**config.mk**
```make
export PLATFORM = ihp-sg13g2
export DESIGN_NAME = dispatch_credit_ctrl_flat
export DESIGN_NICKNAME = d
export VERILOG_FILES = /design/src/rtl/typedef_pkg.sv /design/src/rtl/dispatch_credit_ctrl_if.sv /design/src/rtl/rs_credit_counter.sv /design/src/rtl/dispatch_credit_ctrl.sv /design/src/flat_wrapper.sv
export SDC_FILE = /design/constraint.sdc
export NUM_CORES = 1
export LEC_CHECK = 0
export BUFFER_PORTS_ARGS = -buffer_cell sg13g2_buf_4
export CAP_MARGIN = 15
export CELL_PAD_IN_SITES_DETAIL_PLACEMENT = 0
export CELL_PAD_IN_SITES_GLOBAL_PLACEMENT = 1
export CORE_AREA = 20 20 103 106
export DETAILED_ROUTE_END_ITERATION = 6
export DIE_AREA = 0 0 123 126
export PLACE_DENSITY = 0.88
export SLEW_MARGIN = 20
export SYNTH_ARGS = -nofsm -noshare
export SYNTH_HDL_FRONTEND = slang
export SYNTH_SLANG_ARGS = --single-unit
```
**constraint.sdc**
```tcl
create_clock -name clk -period 2.2 [get_ports clk]
set_clock_uncertainty 0.15 [all_clocks]
set_input_delay 0.11 -clock clk [delete_from_list [all_inputs] [get_ports clk]]
set_output_delay 0.11 -clock clk [all_outputs]
set_load 0.02 [all_outputs]
```
**src/rtl/typedef_pkg.sv**
```systemverilog
// Shared types for the dispatch credit controller: reservation-station class,
// controller state and the per-class demand helper.
package typedef_pkg;

  typedef enum logic [1:0] {
    RS_ALU  = 2'd0,
    RS_LS   = 2'd1,
    RS_BR   = 2'd2,
    RS_NONE = 2'd3
  } rs_class_t;

  typedef enum logic [1:0] {
    ST_INIT    = 2'd0,
    ST_RUN     = 2'd1,
    ST_RECOVER = 2'd2
  } ctrl_state_t;

  // Number of valid slots (0..2) of the renamed pair that target class cls.
  function automatic logic [1:0] class_demand(input logic [1:0] valid,
                                              input rs_class_t  cls_0,
                                              input rs_class_t  cls_1,
                                              input rs_class_t  cls);
    logic [1:0] d0;
    logic [1:0] d1;
    d0 = {1'b0, valid[0] && (cls_0 == cls)};
    d1 = {1'b0, valid[1] && (cls_1 == cls)};
    return d0 + d1;
  endfunction

endpackage

```
**src/rtl/dispatch_credit_ctrl_if.sv**
```systemverilog
// Rename-to-dispatch handshake: the renamed pair travels one way, the stall the other.
interface dispatch_credit_ctrl_if;
  import typedef_pkg::*;

  logic [1:0] rename_valid;
  rs_class_t  rename_class_0;
  rs_class_t  rename_class_1;
  logic       stall_dispatch;

  modport master (
    output rename_valid,
    output rename_class_0,
    output rename_class_1,
    input  stall_dispatch
  );

  modport slave (
    input  rename_valid,
    input  rename_class_0,
    input  rename_class_1,
    output stall_dispatch
  );

endinterface

```
**src/rtl/rs_credit_counter.sv**
```systemverilog
// Free-entry credit counter for one reservation station: consumes accepted
// demand, returns issue credits, reloads on flush and clamps at full.
module rs_credit_counter #(
  parameter int NUM_RS_ENTRIES = 16,
  parameter int CNT_WIDTH      = 5
) (
  input  logic                 clk,
  input  logic                 rst,
  input  logic [1:0]           demand,
  input  logic                 accept,
  input  logic                 issue,
  input  logic                 reload,
  output logic [CNT_WIDTH-1:0] free,
  output logic                 overflow
);

  localparam logic [CNT_WIDTH-1:0] FULL     = CNT_WIDTH'(NUM_RS_ENTRIES);
  localparam logic [CNT_WIDTH:0]   FULL_EXT = (CNT_WIDTH+1)'(NUM_RS_ENTRIES);

  logic [CNT_WIDTH:0] take;
  logic [CNT_WIDTH:0] sum;

  // One extra bit so an over-return is visible before clamping.
  always_comb begin
    take     = accept ? {{(CNT_WIDTH-1){1'b0}}, demand} : '0;
    sum      = {1'b0, free} - take + {{CNT_WIDTH{1'b0}}, issue};
    overflow = !reload && (sum > FULL_EXT);
  end

  // NOTE: state registers use non-blocking assignments so every flop samples
  // pre-edge values regardless of process ordering.
  always_ff @(posedge clk or negedge rst) begin
    if (!rst) begin
      free <= FULL;
    end else if (reload || overflow) begin
      free <= FULL;
    end else begin
      free <= sum[CNT_WIDTH-1:0];
    end
  end

endmodule

```
**src/rtl/dispatch_credit_ctrl.sv**
```systemverilog
// Dispatch credit controller: accepts a renamed pair all-or-nothing against the
// registered free counts of the ALU, LS and BR reservation stations.
module dispatch_credit_ctrl
  import typedef_pkg::*;
#(
  parameter int NUM_RS_ENTRIES = 16,
  parameter int CNT_WIDTH      = 5
) (
  input  logic                    clk,
  input  logic                    rst,
  input  logic                    flush,
  dispatch_credit_ctrl_if.slave   rn,
  input  logic                    issue_alu_valid,
  input  logic                    issue_ls_valid,
  input  logic                    issue_branch_valid,
  output logic [CNT_WIDTH-1:0]    free_alu,
  output logic [CNT_WIDTH-1:0]    free_ls,
  output logic [CNT_WIDTH-1:0]    free_br,
  output logic                    credit_err
);

  ctrl_state_t state;
  ctrl_state_t state_nxt;

  logic [1:0] dem_alu;
  logic [1:0] dem_ls;
  logic [1:0] dem_br;
  logic       stall;
  logic       run;
  logic       ovf_alu;
  logic       ovf_ls;
  logic       ovf_br;

  always_ff @(posedge clk or negedge rst) begin
    if (!rst) state <= ST_INIT;
    else      state <= state_nxt;
  end

  // NOTE: every always_comb output gets a default first so no path leaves it
  // unassigned and infers a latch.
  always_comb begin
    state_nxt = state;
    unique case (state)
      ST_INIT:    state_nxt = ST_RUN;
      ST_RUN:     if (flush) state_nxt = ST_RECOVER;
      ST_RECOVER: state_nxt = flush ? ST_RECOVER : ST_RUN;
      default:    state_nxt = ST_INIT;
    endcase
  end

  assign dem_alu = class_demand(rn.rename_valid, rn.rename_class_0, rn.rename_class_1, RS_ALU);
  assign dem_ls  = class_demand(rn.rename_valid, rn.rename_class_0, rn.rename_class_1, RS_LS);
  assign dem_br  = class_demand(rn.rename_valid, rn.rename_class_0, rn.rename_class_1, RS_BR);

  assign run = (state == ST_RUN);

  // Stall compares against registered counts only; same-cycle issue returns
  // become usable on the following cycle.
  always_comb begin
    stall = !run || flush
         || (CNT_WIDTH'(dem_alu) > free_alu)
         || (CNT_WIDTH'(dem_ls)  > free_ls)
         || (CNT_WIDTH'(dem_br)  > free_br);
  end

  assign rn.stall_dispatch = stall;

  rs_credit_counter #(.NUM_RS_ENTRIES(NUM_RS_ENTRIES), .CNT_WIDTH(CNT_WIDTH)) u_alu (
    .clk      (clk),
    .rst      (rst),
    .demand   (dem_alu),
    .accept   (!stall),
    .issue    (issue_alu_valid && run),
    .reload   (flush),
    .free     (free_alu),
    .overflow (ovf_alu)
  );

  rs_credit_counter #(.NUM_RS_ENTRIES(NUM_RS_ENTRIES), .CNT_WIDTH(CNT_WIDTH)) u_ls (
    .clk      (clk),
    .rst      (rst),
    .demand   (dem_ls),
    .accept   (!stall),
    .issue    (issue_ls_valid && run),
    .reload   (flush),
    .free     (free_ls),
    .overflow (ovf_ls)
  );

  rs_credit_counter #(.NUM_RS_ENTRIES(NUM_RS_ENTRIES), .CNT_WIDTH(CNT_WIDTH)) u_br (
    .clk      (clk),
    .rst      (rst),
    .demand   (dem_br),
    .accept   (!stall),
    .issue    (issue_branch_valid && run),
    .reload   (flush),
    .free     (free_br),
    .overflow (ovf_br)
  );

  // Sticky until reset so software can observe a lost-credit event later.
  always_ff @(posedge clk or negedge rst) begin
    if (!rst)                         credit_err <= 1'b0;
    else if (ovf_alu || ovf_ls || ovf_br) credit_err <= 1'b1;
  end

endmodule
```
**src/flat_wrapper.sv**
```systemverilog
// flat-port wrapper written by rule: the top's interface ports become plain ports
module dispatch_credit_ctrl_flat import typedef_pkg::*;
#(
  parameter int NUM_RS_ENTRIES = 16,
  parameter int CNT_WIDTH      = 5
)
  (clk, rst, flush, issue_alu_valid, issue_ls_valid, issue_branch_valid, free_alu, free_ls, free_br, credit_err, rn_rename_valid, rn_rename_class_0, rn_rename_class_1, rn_stall_dispatch);
  dispatch_credit_ctrl_if rn_i ();
  input  logic clk;
  input  logic rst;
  input  logic flush;
  input  logic issue_alu_valid;
  input  logic issue_ls_valid;
  input  logic issue_branch_valid;
  output logic [CNT_WIDTH-1:0] free_alu;
  output logic [CNT_WIDTH-1:0] free_ls;
  output logic [CNT_WIDTH-1:0] free_br;
  output logic credit_err;
  input wire logic [$bits(rn_i.rename_valid)-1:0] rn_rename_valid;
  input wire logic [$bits(rn_i.rename_class_0)-1:0] rn_rename_class_0;
  input wire logic [$bits(rn_i.rename_class_1)-1:0] rn_rename_class_1;
  output wire logic [$bits(rn_i.stall_dispatch)-1:0] rn_stall_dispatch;
  assign rn_i.rename_valid = rn_rename_valid;
  assign rn_i.rename_class_0 = rn_rename_class_0;
  assign rn_i.rename_class_1 = rn_rename_class_1;
  assign rn_stall_dispatch = rn_i.stall_dispatch;
  dispatch_credit_ctrl #(.NUM_RS_ENTRIES(NUM_RS_ENTRIES), .CNT_WIDTH(CNT_WIDTH)) u_core (.clk(clk), .rst(rst), .flush(flush), .rn(rn_i), .issue_alu_valid(issue_alu_valid), .issue_ls_valid(issue_ls_valid), .issue_branch_valid(issue_branch_valid), .free_alu(free_alu), .free_ls(free_ls), .free_br(free_br), .credit_err(credit_err));
endmodule
```
* Word level (Yosys, flattened, before mapping) *
Index checks and enable logic that the tools add are counted.
W data, S select, Z words.

operators by class
  add/sub/neg operators = 9
  magnitude comparators = 6
  equality and inequality tests = 7
  muxes and demuxes = 9
  reduce and logical (&&, ||, !) cells = 26

operators by type and width
  operator              count
  $add A6 B1 Y6         3
  $gt A6 B5 Y1 const B  3
  $sub A5 B6 Y6         3
  $gt A2 B5 Y1          3
  $mux W5               3
  $logic_and A1 B1 Y1   12
  $mux W2               5
  $logic_or A1 B1 Y1    9
  $add A1 B1 Y2         3
  $eq A2 B1 Y1 const B  3
  $eq A2 B2 Y1 const B  3
  $logic_not A2 Y1      3
  $pmux W2 S3           1
  $logic_not A1 Y1      2
  $ne A2 B2 Y1 const B  1

word-level totals
  register bits = 18
  input bits = 12

* Depth between registers and ports, before layout *
Gate-level depths: netlist (run 1).

  depth in word-level cells = 14
  gate-level depth with buffers = 12

* Modules after synthesis *
Synthesis (run 1) repeated with hierarchy kept, for this count alone.

unflattened totals
  cell total of the unflattened synthesis = 259
  area, all modules = 3,419.9 um^2

modules (own cells, without submodules)
  module                instances  cells each  area each (um^2)  seq. area each (um^2)
  rs_credit_counter     3          72          943.4             244.9
  dispatch_credit_ctrl  1          43          589.7             147.0

* Least setup slack after synthesis (run 1) *
No wires, ideal clock.

  kind = reg-to-reg
  start = reg u_core.u_ls.free[1]
  end = reg u_core.u_alu.free[0]
  data arrival time = 1.498 ns
  required time = 1.925 ns
  slack = 0.426 ns
  stages on the path, launching flop included = 13
  path buffers = 3
  period minus slack after synthesis = 1.774 ns
  cell sequence = dfrbpq_1 buf_1 nor3_1 a221oi_1 and3_1 buf_8 inv_8 buf_16 nor3_2 a21oi_2 xnor2_1 o21ai_1 nor2_1

on the way
  cells in the longest elaborated chain, start to end = 10

ends and longest elaborated chain
  what                    line                        text
  from (decl)             rs_credit_counter.sv:13     output logic [CNT_WIDTH-1:0] free,
  from (signal assigned)  rs_credit_counter.sv:38     free <= sum[CNT_WIDTH-1:0];
  $gt A2 B5 Y1 (*)        dispatch_credit_ctrl.sv:62  || (CNT_WIDTH'(dem_ls) > free_ls)
  $logic_or A1 B1 Y1 (*)  dispatch_credit_ctrl.sv:62
  $logic_or A1 B1 Y1 (*)  dispatch_credit_ctrl.sv:63  || (CNT_WIDTH'(dem_br) > free_br);
  via rn_stall_dispatch   flat_wrapper.sv:22          output wire logic [$bits(rn_i.stall_dispatch)-1:0] rn_stall_dispatch;
  $mux W2 (*)             rs_credit_counter.sv:25     take = accept ? {{(CNT_WIDTH-1){1'b0}}, demand} : '0;
  $sub A5 B6 Y6 (*)       rs_credit_counter.sv:26     sum = {1'b0, free} - take + {{CNT_WIDTH{1'b0}}, issue};
  $add A6 B1 Y6 (*)       rs_credit_counter.sv:26
  $gt A6 B5 Y1            rs_credit_counter.sv:27     overflow = !reload && (sum > FULL_EXT);
  $logic_and A1 B1 Y1     rs_credit_counter.sv:27
  $logic_or A1 B1 Y1      rs_credit_counter.sv:35     end else if (reload || overflow) begin
  $mux W5 (*)             rs_credit_counter.sv:35
  to (signal assigned)    rs_credit_counter.sv:38
  to (decl)               rs_credit_counter.sv:13

The timed path passes the listed nets; every way through them passes the cells marked *.
A chain may end at the register's enable or synchronous reset.

* Worst setup path in the final report (run 1) *
  start = in flush
  end = reg u_core.credit_err

on the way
  cells in the longest elaborated chain, start to end = 11
  elaborated cells on any way between the ends = 22
  those cells by class = add/sub (6); order compare (3); mux (3); reduce/logical (10)

ends and longest elaborated chain
  what                    line                         text
  from (decl)             flat_wrapper.sv:11           input logic flush;
  $logic_or A1 B1 Y1      dispatch_credit_ctrl.sv:60   stall = !run || flush
  $logic_or A1 B1 Y1      dispatch_credit_ctrl.sv:61   || (CNT_WIDTH'(dem_alu) > free_alu)
  $logic_or A1 B1 Y1      dispatch_credit_ctrl.sv:62
  $logic_or A1 B1 Y1      dispatch_credit_ctrl.sv:63
  $mux W2                 rs_credit_counter.sv:25
  $sub A5 B6 Y6           rs_credit_counter.sv:26
  $add A6 B1 Y6           rs_credit_counter.sv:26
  $gt A6 B5 Y1            rs_credit_counter.sv:27
  $logic_and A1 B1 Y1     rs_credit_counter.sv:27
  $logic_or A1 B1 Y1      dispatch_credit_ctrl.sv:104  else if (ovf_alu || ovf_ls || ovf_br) credit_err <= 1'b1;
  $logic_or A1 B1 Y1 (*)  dispatch_credit_ctrl.sv:104
  to (signal assigned)    dispatch_credit_ctrl.sv:103  if (!rst) credit_err <= 1'b0;
  to (signal assigned)    dispatch_credit_ctrl.sv:104
  to (decl)               dispatch_credit_ctrl.sv:19   output logic credit_err

Mark *: on every way between the ends. The rest lies on a longest branch, timed or not.

==> qor.yml, run 1 <==
grt:
  grt_usage: 0.0531
  grt_max_degree: 9
  grt_pass1_wl_mm: 9.60
  grt_overflow: 0
  grt_pass1_vias: 1669
  antenna_found_initial: 0
sta:
  setup_viol: 0
  tns_ns: 0
  slew_headroom: 0.897
  tightest_slew_ns: 0.259
  drv_fanout: 0
  rsz0062_at_grt: "no"
  finalHoldViolations: 0
  slew_viol_final: 0
  period_minus_slack_ns: 2.02
  whs_ns: 0.180
  post-route-period-util: 0.917
  fmax_mhz: 496
synth:
  synth_cell_types: 34
  synth-main-ff-cell: "dfrbpq_1"
  syn_inst: 219
  ys_ff_latch: 18
  syn_area_sq_mm: 0.00290
  syn_nets: 231
  synth.avg_cell_area_sq_um: 13.3
  ys_warn_count: 1
  seq_area_frac_synth: 0.304
job:
  cap_violations: 0
detailed_routing:
  viasPerCell: 6.36
  vias: 1667
  postRouteAntennaNets: 0
  drc_errors: 0
  drtPass1Iterations: 4
  wl_mm: 5.75
  drt-initial-drc-count: 111
  wl_per_cell_um: 21.9
floorplanning:
  die_y_um: 126
  dieArea_sq_mm: 0.0155
  core_sq_mm: 0.00687
  initial_core_util: 0.423
  nWellTaps: 0
  std_cell_rows: 22
  die_x_um: 123
  io_pins: 29
worst_setup_path:
  setup.worst_path.end_class: "flip-flop"
  critPathArrivalTime_ns: 1.93
  path_buf_inv: 3
  cp.required_ns: 2.11
  critPathTopFamily: "simple AND/OR/NAND/NOR gates"
  critPathKind: "in -> reg"
  crit_chain: "dlygate4sd3_1 > buf_4 > nand2b_1 > a221oi_1 > and3_1 > buf_1 > and4_1 > or4_1 > a21oi_1 > nor4_1 > a22oi_1"
  slowest_stage: "dlygate4sd3_1"
  cpPeakStageDelay_ns: 0.36
  path_max_fanout: 8
  crit_path_start_kind: "primary input"
final_layout:
  antenna_cells: 0
  final_cell_area_sq_mm: 0.00342
  drive_gt1_frac: 0.149
  syn_to_final_growth_pct: 17.8
  layout.nets: 274
clocking:
  post-cts-setup-buffer-count: 0
  tritoncts: "built"
  cts_buffers: 5
  ctsLongestPathBuffers: 2
  path_clk_slew_ns: 0.05
  cts_root_buf: "buf_4"
  cts-htree-levels: 2
  worstSkewPairLatency_ns: 0.19
  clock_sinks: 18
placement:
  gp_congestion: 0.498
  hpwlAfterDp_mm: 4.64
  place_area_sq_mm: 0.00331
  port_buffers: 28
power:
  seq_power_share: 0.436
  power.switching_w: 0.000474
  p_leak_nw: 227
  p_comb_frac: 0.443
  p_int_w: 0.000879
  clkPwrFrac: 0.122
  swShare: 0.350
  p_per_area_mw_per_mm2: 396
  ir_drop_mv: 2.65
run_status:
  status: "completed"
worst_hold_path:
  min-delay-path-class: "reg -> reg"
routing by layer:
| metal | track usage | wire, um | vias to the layer above |
|---|---|---|---|
| Metal4 | 0 | 82 | 0 |
| Metal2 | 0.138 | 3140 | 762 |
| Metal5 | 0 | 0 | - |
| Metal3 | 0.0820 | 2520 | 27 |
| Metal1 | - | - | 878 |
power groups by stage:
stage / Clock [W] / Sequential (W) / Combinational (W)
5_1_grt: 0.000183 / 0.000596 / 0.000664
4_1_cts: 0.000170 / 0.000590 / 0.000597
3_3_place_gp: 0 / 0.000595 / 0.000590
6_report: 0.000165 / 0.000590 / 0.000599
2_1_floorplan: 0 / 0.000598 / 0.000431
3_5_place_dp: 0 / 0.000595 / 0.000591
cells in the final DEF (no fill, tap or decap), types with 3 or more instances in the layout:
cell,n
buf_4,34
nor2_1,19
inv_1,18
dfrbpq_1,18
nand2_1,17
o21ai_1,15
a22oi_1,13
and2_1,13
a21oi_1,12
buf_1,11
xor2_1,10
nor3_1,9
xnor2_1,9
nor2b_1,8
nand4_1,8
nand3_1,7
nand3b_1,5
a21o_1,4
nand2b_1,4
nor4_1,4
a221oi_1,4
or2_1,3
and3_1,3
or4_1,3
cell usage after synthesis (all sizes together), types with 8 or more instances:
library cell | instances | share of area
xor2 | 10 | 0.050
nand2 | 18 | 0.046
xnor2 | 9 | 0.045
nor3 | 10 | 0.034
inv | 17 | 0.036
nor2 | 20 | 0.051
nand4 | 8 | 0.030
o21ai | 15 | 0.047
and2 | 13 | 0.041
a21oi | 13 | 0.042
a22oi | 13 | 0.049
nor2b | 8 | 0.025
dfrbpq | 18 | 0.30
cell families after synthesis:
logic type | count (synthesis) | share of synthesized area
flops | 18 | 0.304
xor+xnor | 19 | 0.0950
mux | 1 | 0.00625
buf+inv | 23 | 0.0706
compound gates | 49 | 0.175
simple gates | 109 | 0.349
final timing paths:
check / startpoint / to / slack (ns) / depth (start not counted)
hold / removal: u_core.state[1]$_DFFE_PN0P_ / u_core.state[0]$_DFFE_PN0P_ / 0.18 / 1
setup / recovery: flush / u_core.credit_err$_DFFE_PN0P_ / 0.18 / 11
max in group asynchronous: rst / u_core.state[0]$_DFFE_PN0P_ / 1.09 / 4
hold reg to reg: u_core.state[1]$_DFFE_PN0P_ / u_core.state[0]$_DFFE_PN0P_ / 0.18 / 1
setup reg to reg: u_core.u_ls.free[2]$_DFF_PN0_ / u_core.credit_err$_DFFE_PN0P_ / 0.24 / 10
min in group asynchronous: rst / u_core.u_alu.free[1]$_DFF_PN0_ / 0.35 / 2
worst register-to-register path: cells and delay by family (launching register included):
kind	cells	stage delay, ns
buf+inv	1	0.20
flops	1	0.22
compound gates	3	0.40
simple gates	6	0.87
area by class of cell:
cell class	count	area, sq um
fillers	433	3440
clock buffers	5	72.6
flip-flops and latches	18	882
clock inverters	2	10.9
repair buffers	42	533
inverters	17	105
multi-input cells	178	1820
registers in the layout (all words and copies together) (netlist names):
signal / flops
u_core.credit_err: 1
u_core.state: 2
u_core.u_alu.free: 5
u_core.u_br.free: 5
u_core.u_ls.free: 5
per-stage QoR:
step | instances | setup WS [ns] | power [W] | util
final | 262 | 0.183 | 0.00135 | 0.498
after global routing | 262 | 0.0501 | 0.00144 | 0.498
after CTS | 262 | 0.234 | 0.00136 | 0.498
after detailed placement | 253 | 0.209 | 0.00119 | 0.482
after global placement | 253 | 0.298 | 0.00119 | 0.482
after floorplan | 219 | 0.426 | 0.00103 | -
repair_timing:
item                                    CTS  global route
endpoints found under the hold margin     8             0
gates resized for setup                   0             0
hold buffers                              2             0
endpoints found under the setup margin    0             0
Note: power is estimated with default switching activity, not from simulation.
==> inputs of run 2 (changes only) <==
--- a/config.mk
+++ b/config.mk
@@ -9,10 +9,12 @@
 export CAP_MARGIN = 15
 export CELL_PAD_IN_SITES_DETAIL_PLACEMENT = 0
 export CELL_PAD_IN_SITES_GLOBAL_PLACEMENT = 1
-export CORE_AREA = 20 20 103 106
+export CORE_AREA = 20 20 126 87
+export CTS_BUF_LIST = sg13g2_buf_8 sg13g2_buf_16
+export CTS_CLUSTER_SIZE = 6
 export DETAILED_ROUTE_END_ITERATION = 6
-export DIE_AREA = 0 0 123 126
-export PLACE_DENSITY = 0.88
+export DIE_AREA = 0 0 146 107
+export PLACE_DENSITY = 0.89
 export SLEW_MARGIN = 20
 export SYNTH_ARGS = -nofsm -noshare
 export SYNTH_HDL_FRONTEND = slang
==> run 2 against run 1 <==
Cell count is 0.38% lower; via count is 0.12% lower; sequential cell count did not move; maximum frequency decreased by 1.4%; first-iteration DRC count is 13% lower; clock power increased by 59%; global-route usage up 0.36 points; critical path type is now reg -> reg; largest power group unchanged; highest routed layer unchanged.
==> qor.yml, run 2 (same netlist as run 1, synthesis figures left out) <==
floorplanning:
  std_cell_rows: 17
  initial_core_util: 0.428
  die_y_um: 107
  die_x_um: 146
  io_pins: 29
  dieArea_sq_mm: 0.0156
  nWellTaps: 0
  core_sq_mm: 0.00679
clocking:
  cts_root_buf: "buf_8"
  cts-htree-levels: 2
  ctsLongestPathBuffers: 2
  cts_buffers: 5
  path_clk_slew_ns: 0.03
  tritoncts: "built"
  worstSkewPairLatency_ns: 0.14
  clock_sinks: 18
sta:
  fmax_mhz: 489
  slew_headroom: 0.903
  tns_ns: 0
  period_minus_slack_ns: 2.05
  slew_viol_final: 0
  finalHoldViolations: 0
  setup_viol: 0
  rsz0062_at_grt: "no"
  drv_fanout: 0
  tightest_slew_ns: 0.244
  post-route-period-util: 0.930
final_layout:
  final_cell_area_sq_mm: 0.00344
  final_common_cell: "buf_4"
  syn_to_final_growth_pct: 18.4
  largest_registers: "u_core.u_alu.free x5, u_core.u_br.free x5, u_core.u_ls.free x5"
  antenna_cells: 0
  layout.nets: 273
  layout_common_cells: "28 x buf_4, 19 x nor2_1, 18 x inv_1, 18 x dfrbpq_1, 16 x nand2_1"
  drive_gt1_frac: 0.157
detailed_routing:
  wl_per_cell_um: 22.8
  dr_wl_metal3_mm: 3.10
  postRouteAntennaNets: 0
  viasPerCell: 6.38
  drtPass1Iterations: 4
  drt-initial-drc-count: 97
  dr_wl_metal4_um: 191
  wl_mm: 5.95
  vias: 1665
  drc_errors: 0
  wl_metal2_mm: 2.66
placement:
  gp_congestion: 0.502
  place_area_sq_mm: 0.00330
  port_buffers: 28
  hpwlAfterDp_mm: 4.96
worst_setup_path:
  crit_chain: "nor2b_1 > nand2b_1 > a221oi_1 > and3_2 > buf_1 > a21oi_1 > a221oi_1 > a21oi_1 > nor4_1 > a22oi_1"
  slowest_stage: "and3_2"
  reg2reg_depth: 10
  path_buf_inv: 1
  critPathArrivalTime_ns: 1.91
  setup.worst_path.end_class: "flip-flop"
  cp.required_ns: 2.06
  path_max_fanout: 8
  cpPeakStageDelay_ns: 0.27
  r2r_setup_slack_ns: 0.15
  crit_path_start_kind: "flip-flop"
  critPathTopFamily: "simple AND/OR/NAND/NOR gates"
  critPathKind: "reg -> reg"
  r2r_start: "u_core.state[0]$_DFFE_PN0P_"
  rr_endpoint: "u_core.credit_err$_DFFE_PN0P_"
grt:
  grt_usage: 0.0567
  grt_overflow: 0
  grtUsagemetal4: 0
  busiest_layer: "Metal2"
  grt_pass1_wl_mm: 10.1
  metal2_usage: 0.127
  antenna_found_initial: 0
  use_metal3: 0.103
  grt_max_degree: 9
  grt_pass1_vias: 1709
worst_hold_path:
  min-delay-path-class: "in -> async"
power:
  clkPwrFrac: 0.180
  p_leak_nw: 226
  ir_drop_mv: 3.11
  p_int_w: 0.000965
  p_comb_frac: 0.415
  seq_power_share: 0.406
  swShare: 0.338
  p_per_area_mw_per_mm2: 424
  power.switching_w: 0.000492
run_status:
  status: "completed"
job:
  cap_violations: 0
run 2: worst reg2reg max path, stage by stage (launching register included):
cell	delay [ns]
dfrbpq_1	0.20
nor2b_1	0.17
nand2b_1	0.09
a221oi_1	0.15
and3_2	0.27
buf_1	0.19
a21oi_1	0.13
a221oi_1	0.19
a21oi_1	0.14
nor4_1	0.17
a22oi_1	0.08
run 2: per-stage QoR:
step / power [W] / hold WS [ns] / utilization / setup slack [ns] / std cells
after CTS: 0.00145 / 0.00846 / 0.505 / 0.125 / 260
after detailed placement: 0.00119 / 0.159 / 0.486 / 0.104 / 253
after global placement: 0.00119 / 0.158 / 0.486 / 0.193 / 253
after global routing: 0.00155 / 0.00767 / 0.507 / 0.00341 / 261
after floorplan: 0.00103 / 0.0235 / - / 0.426 / 219
final: 0.00146 / 0.0141 / 0.507 / 0.155 / 261
run 2: worst max-delay path by stage:
stage	start	to	cells after the start
6_report	u_core.state[0]$_DFFE_PN0P_	u_core.credit_err$_DFFE_PN0P_	10
5_1_grt	u_core.state[0]$_DFFE_PN0P_	u_core.credit_err$_DFFE_PN0P_	10
4_1_cts	u_core.state[0]$_DFFE_PN0P_	u_core.credit_err$_DFFE_PN0P_	10
3_5_place_dp	rn_rename_class_1[1]	u_core.credit_err$_DFFE_PN0P_	11
3_3_place_gp	rn_rename_class_1[1]	u_core.u_alu.free[1]$_DFF_PN0_	12
2_1_floorplan	u_core.u_ls.free[1]$_DFF_PN0_	u_core.u_alu.free[0]$_DFF_PN0_	12
run 2: repair_timing:
| action | in CTS | in global routing |
|---|---|---|
| endpoints found under the setup margin | 0 | 6 |
| setup buffers | 0 | 1 |
| hold buffers | 0 | 0 |
| resized for setup | 0 | 2 |
run 2: final cells by class:
| class | instances | area, sq um |
|---|---|---|
| clock buffer | 5 | 118 |
| clock inverter | 2 | 10.9 |
| fill | 416 | 3350 |
| inverter | 17 | 105 |
| multi-input combinational | 178 | 1820 |
| sequential | 18 | 882 |
| timing repair buffer | 41 | 503 |
run 2: power by group through the flow:
stage / sequential [W] / combinational [W] / clock [W]
4_1_cts: 0.000592 / 0.000594 / 0.000267
6_report: 0.000591 / 0.000604 / 0.000262
3_5_place_dp: 0.000596 / 0.000593 / 0
2_1_floorplan: 0.000598 / 0.000431 / 0
3_3_place_gp: 0.000596 / 0.000593 / 0
5_1_grt: 0.000601 / 0.000667 / 0.000283
run 2: per-layer routing:
| layer | vias to the layer above | part of all wire |
|---|---|---|
| Metal2 | 751 | 0.45 |
| Metal3 | 41 | 0.52 |
| Metal4 | 0 | 0.032 |
| Metal1 | 873 | - |
| Metal5 | - | 0 |
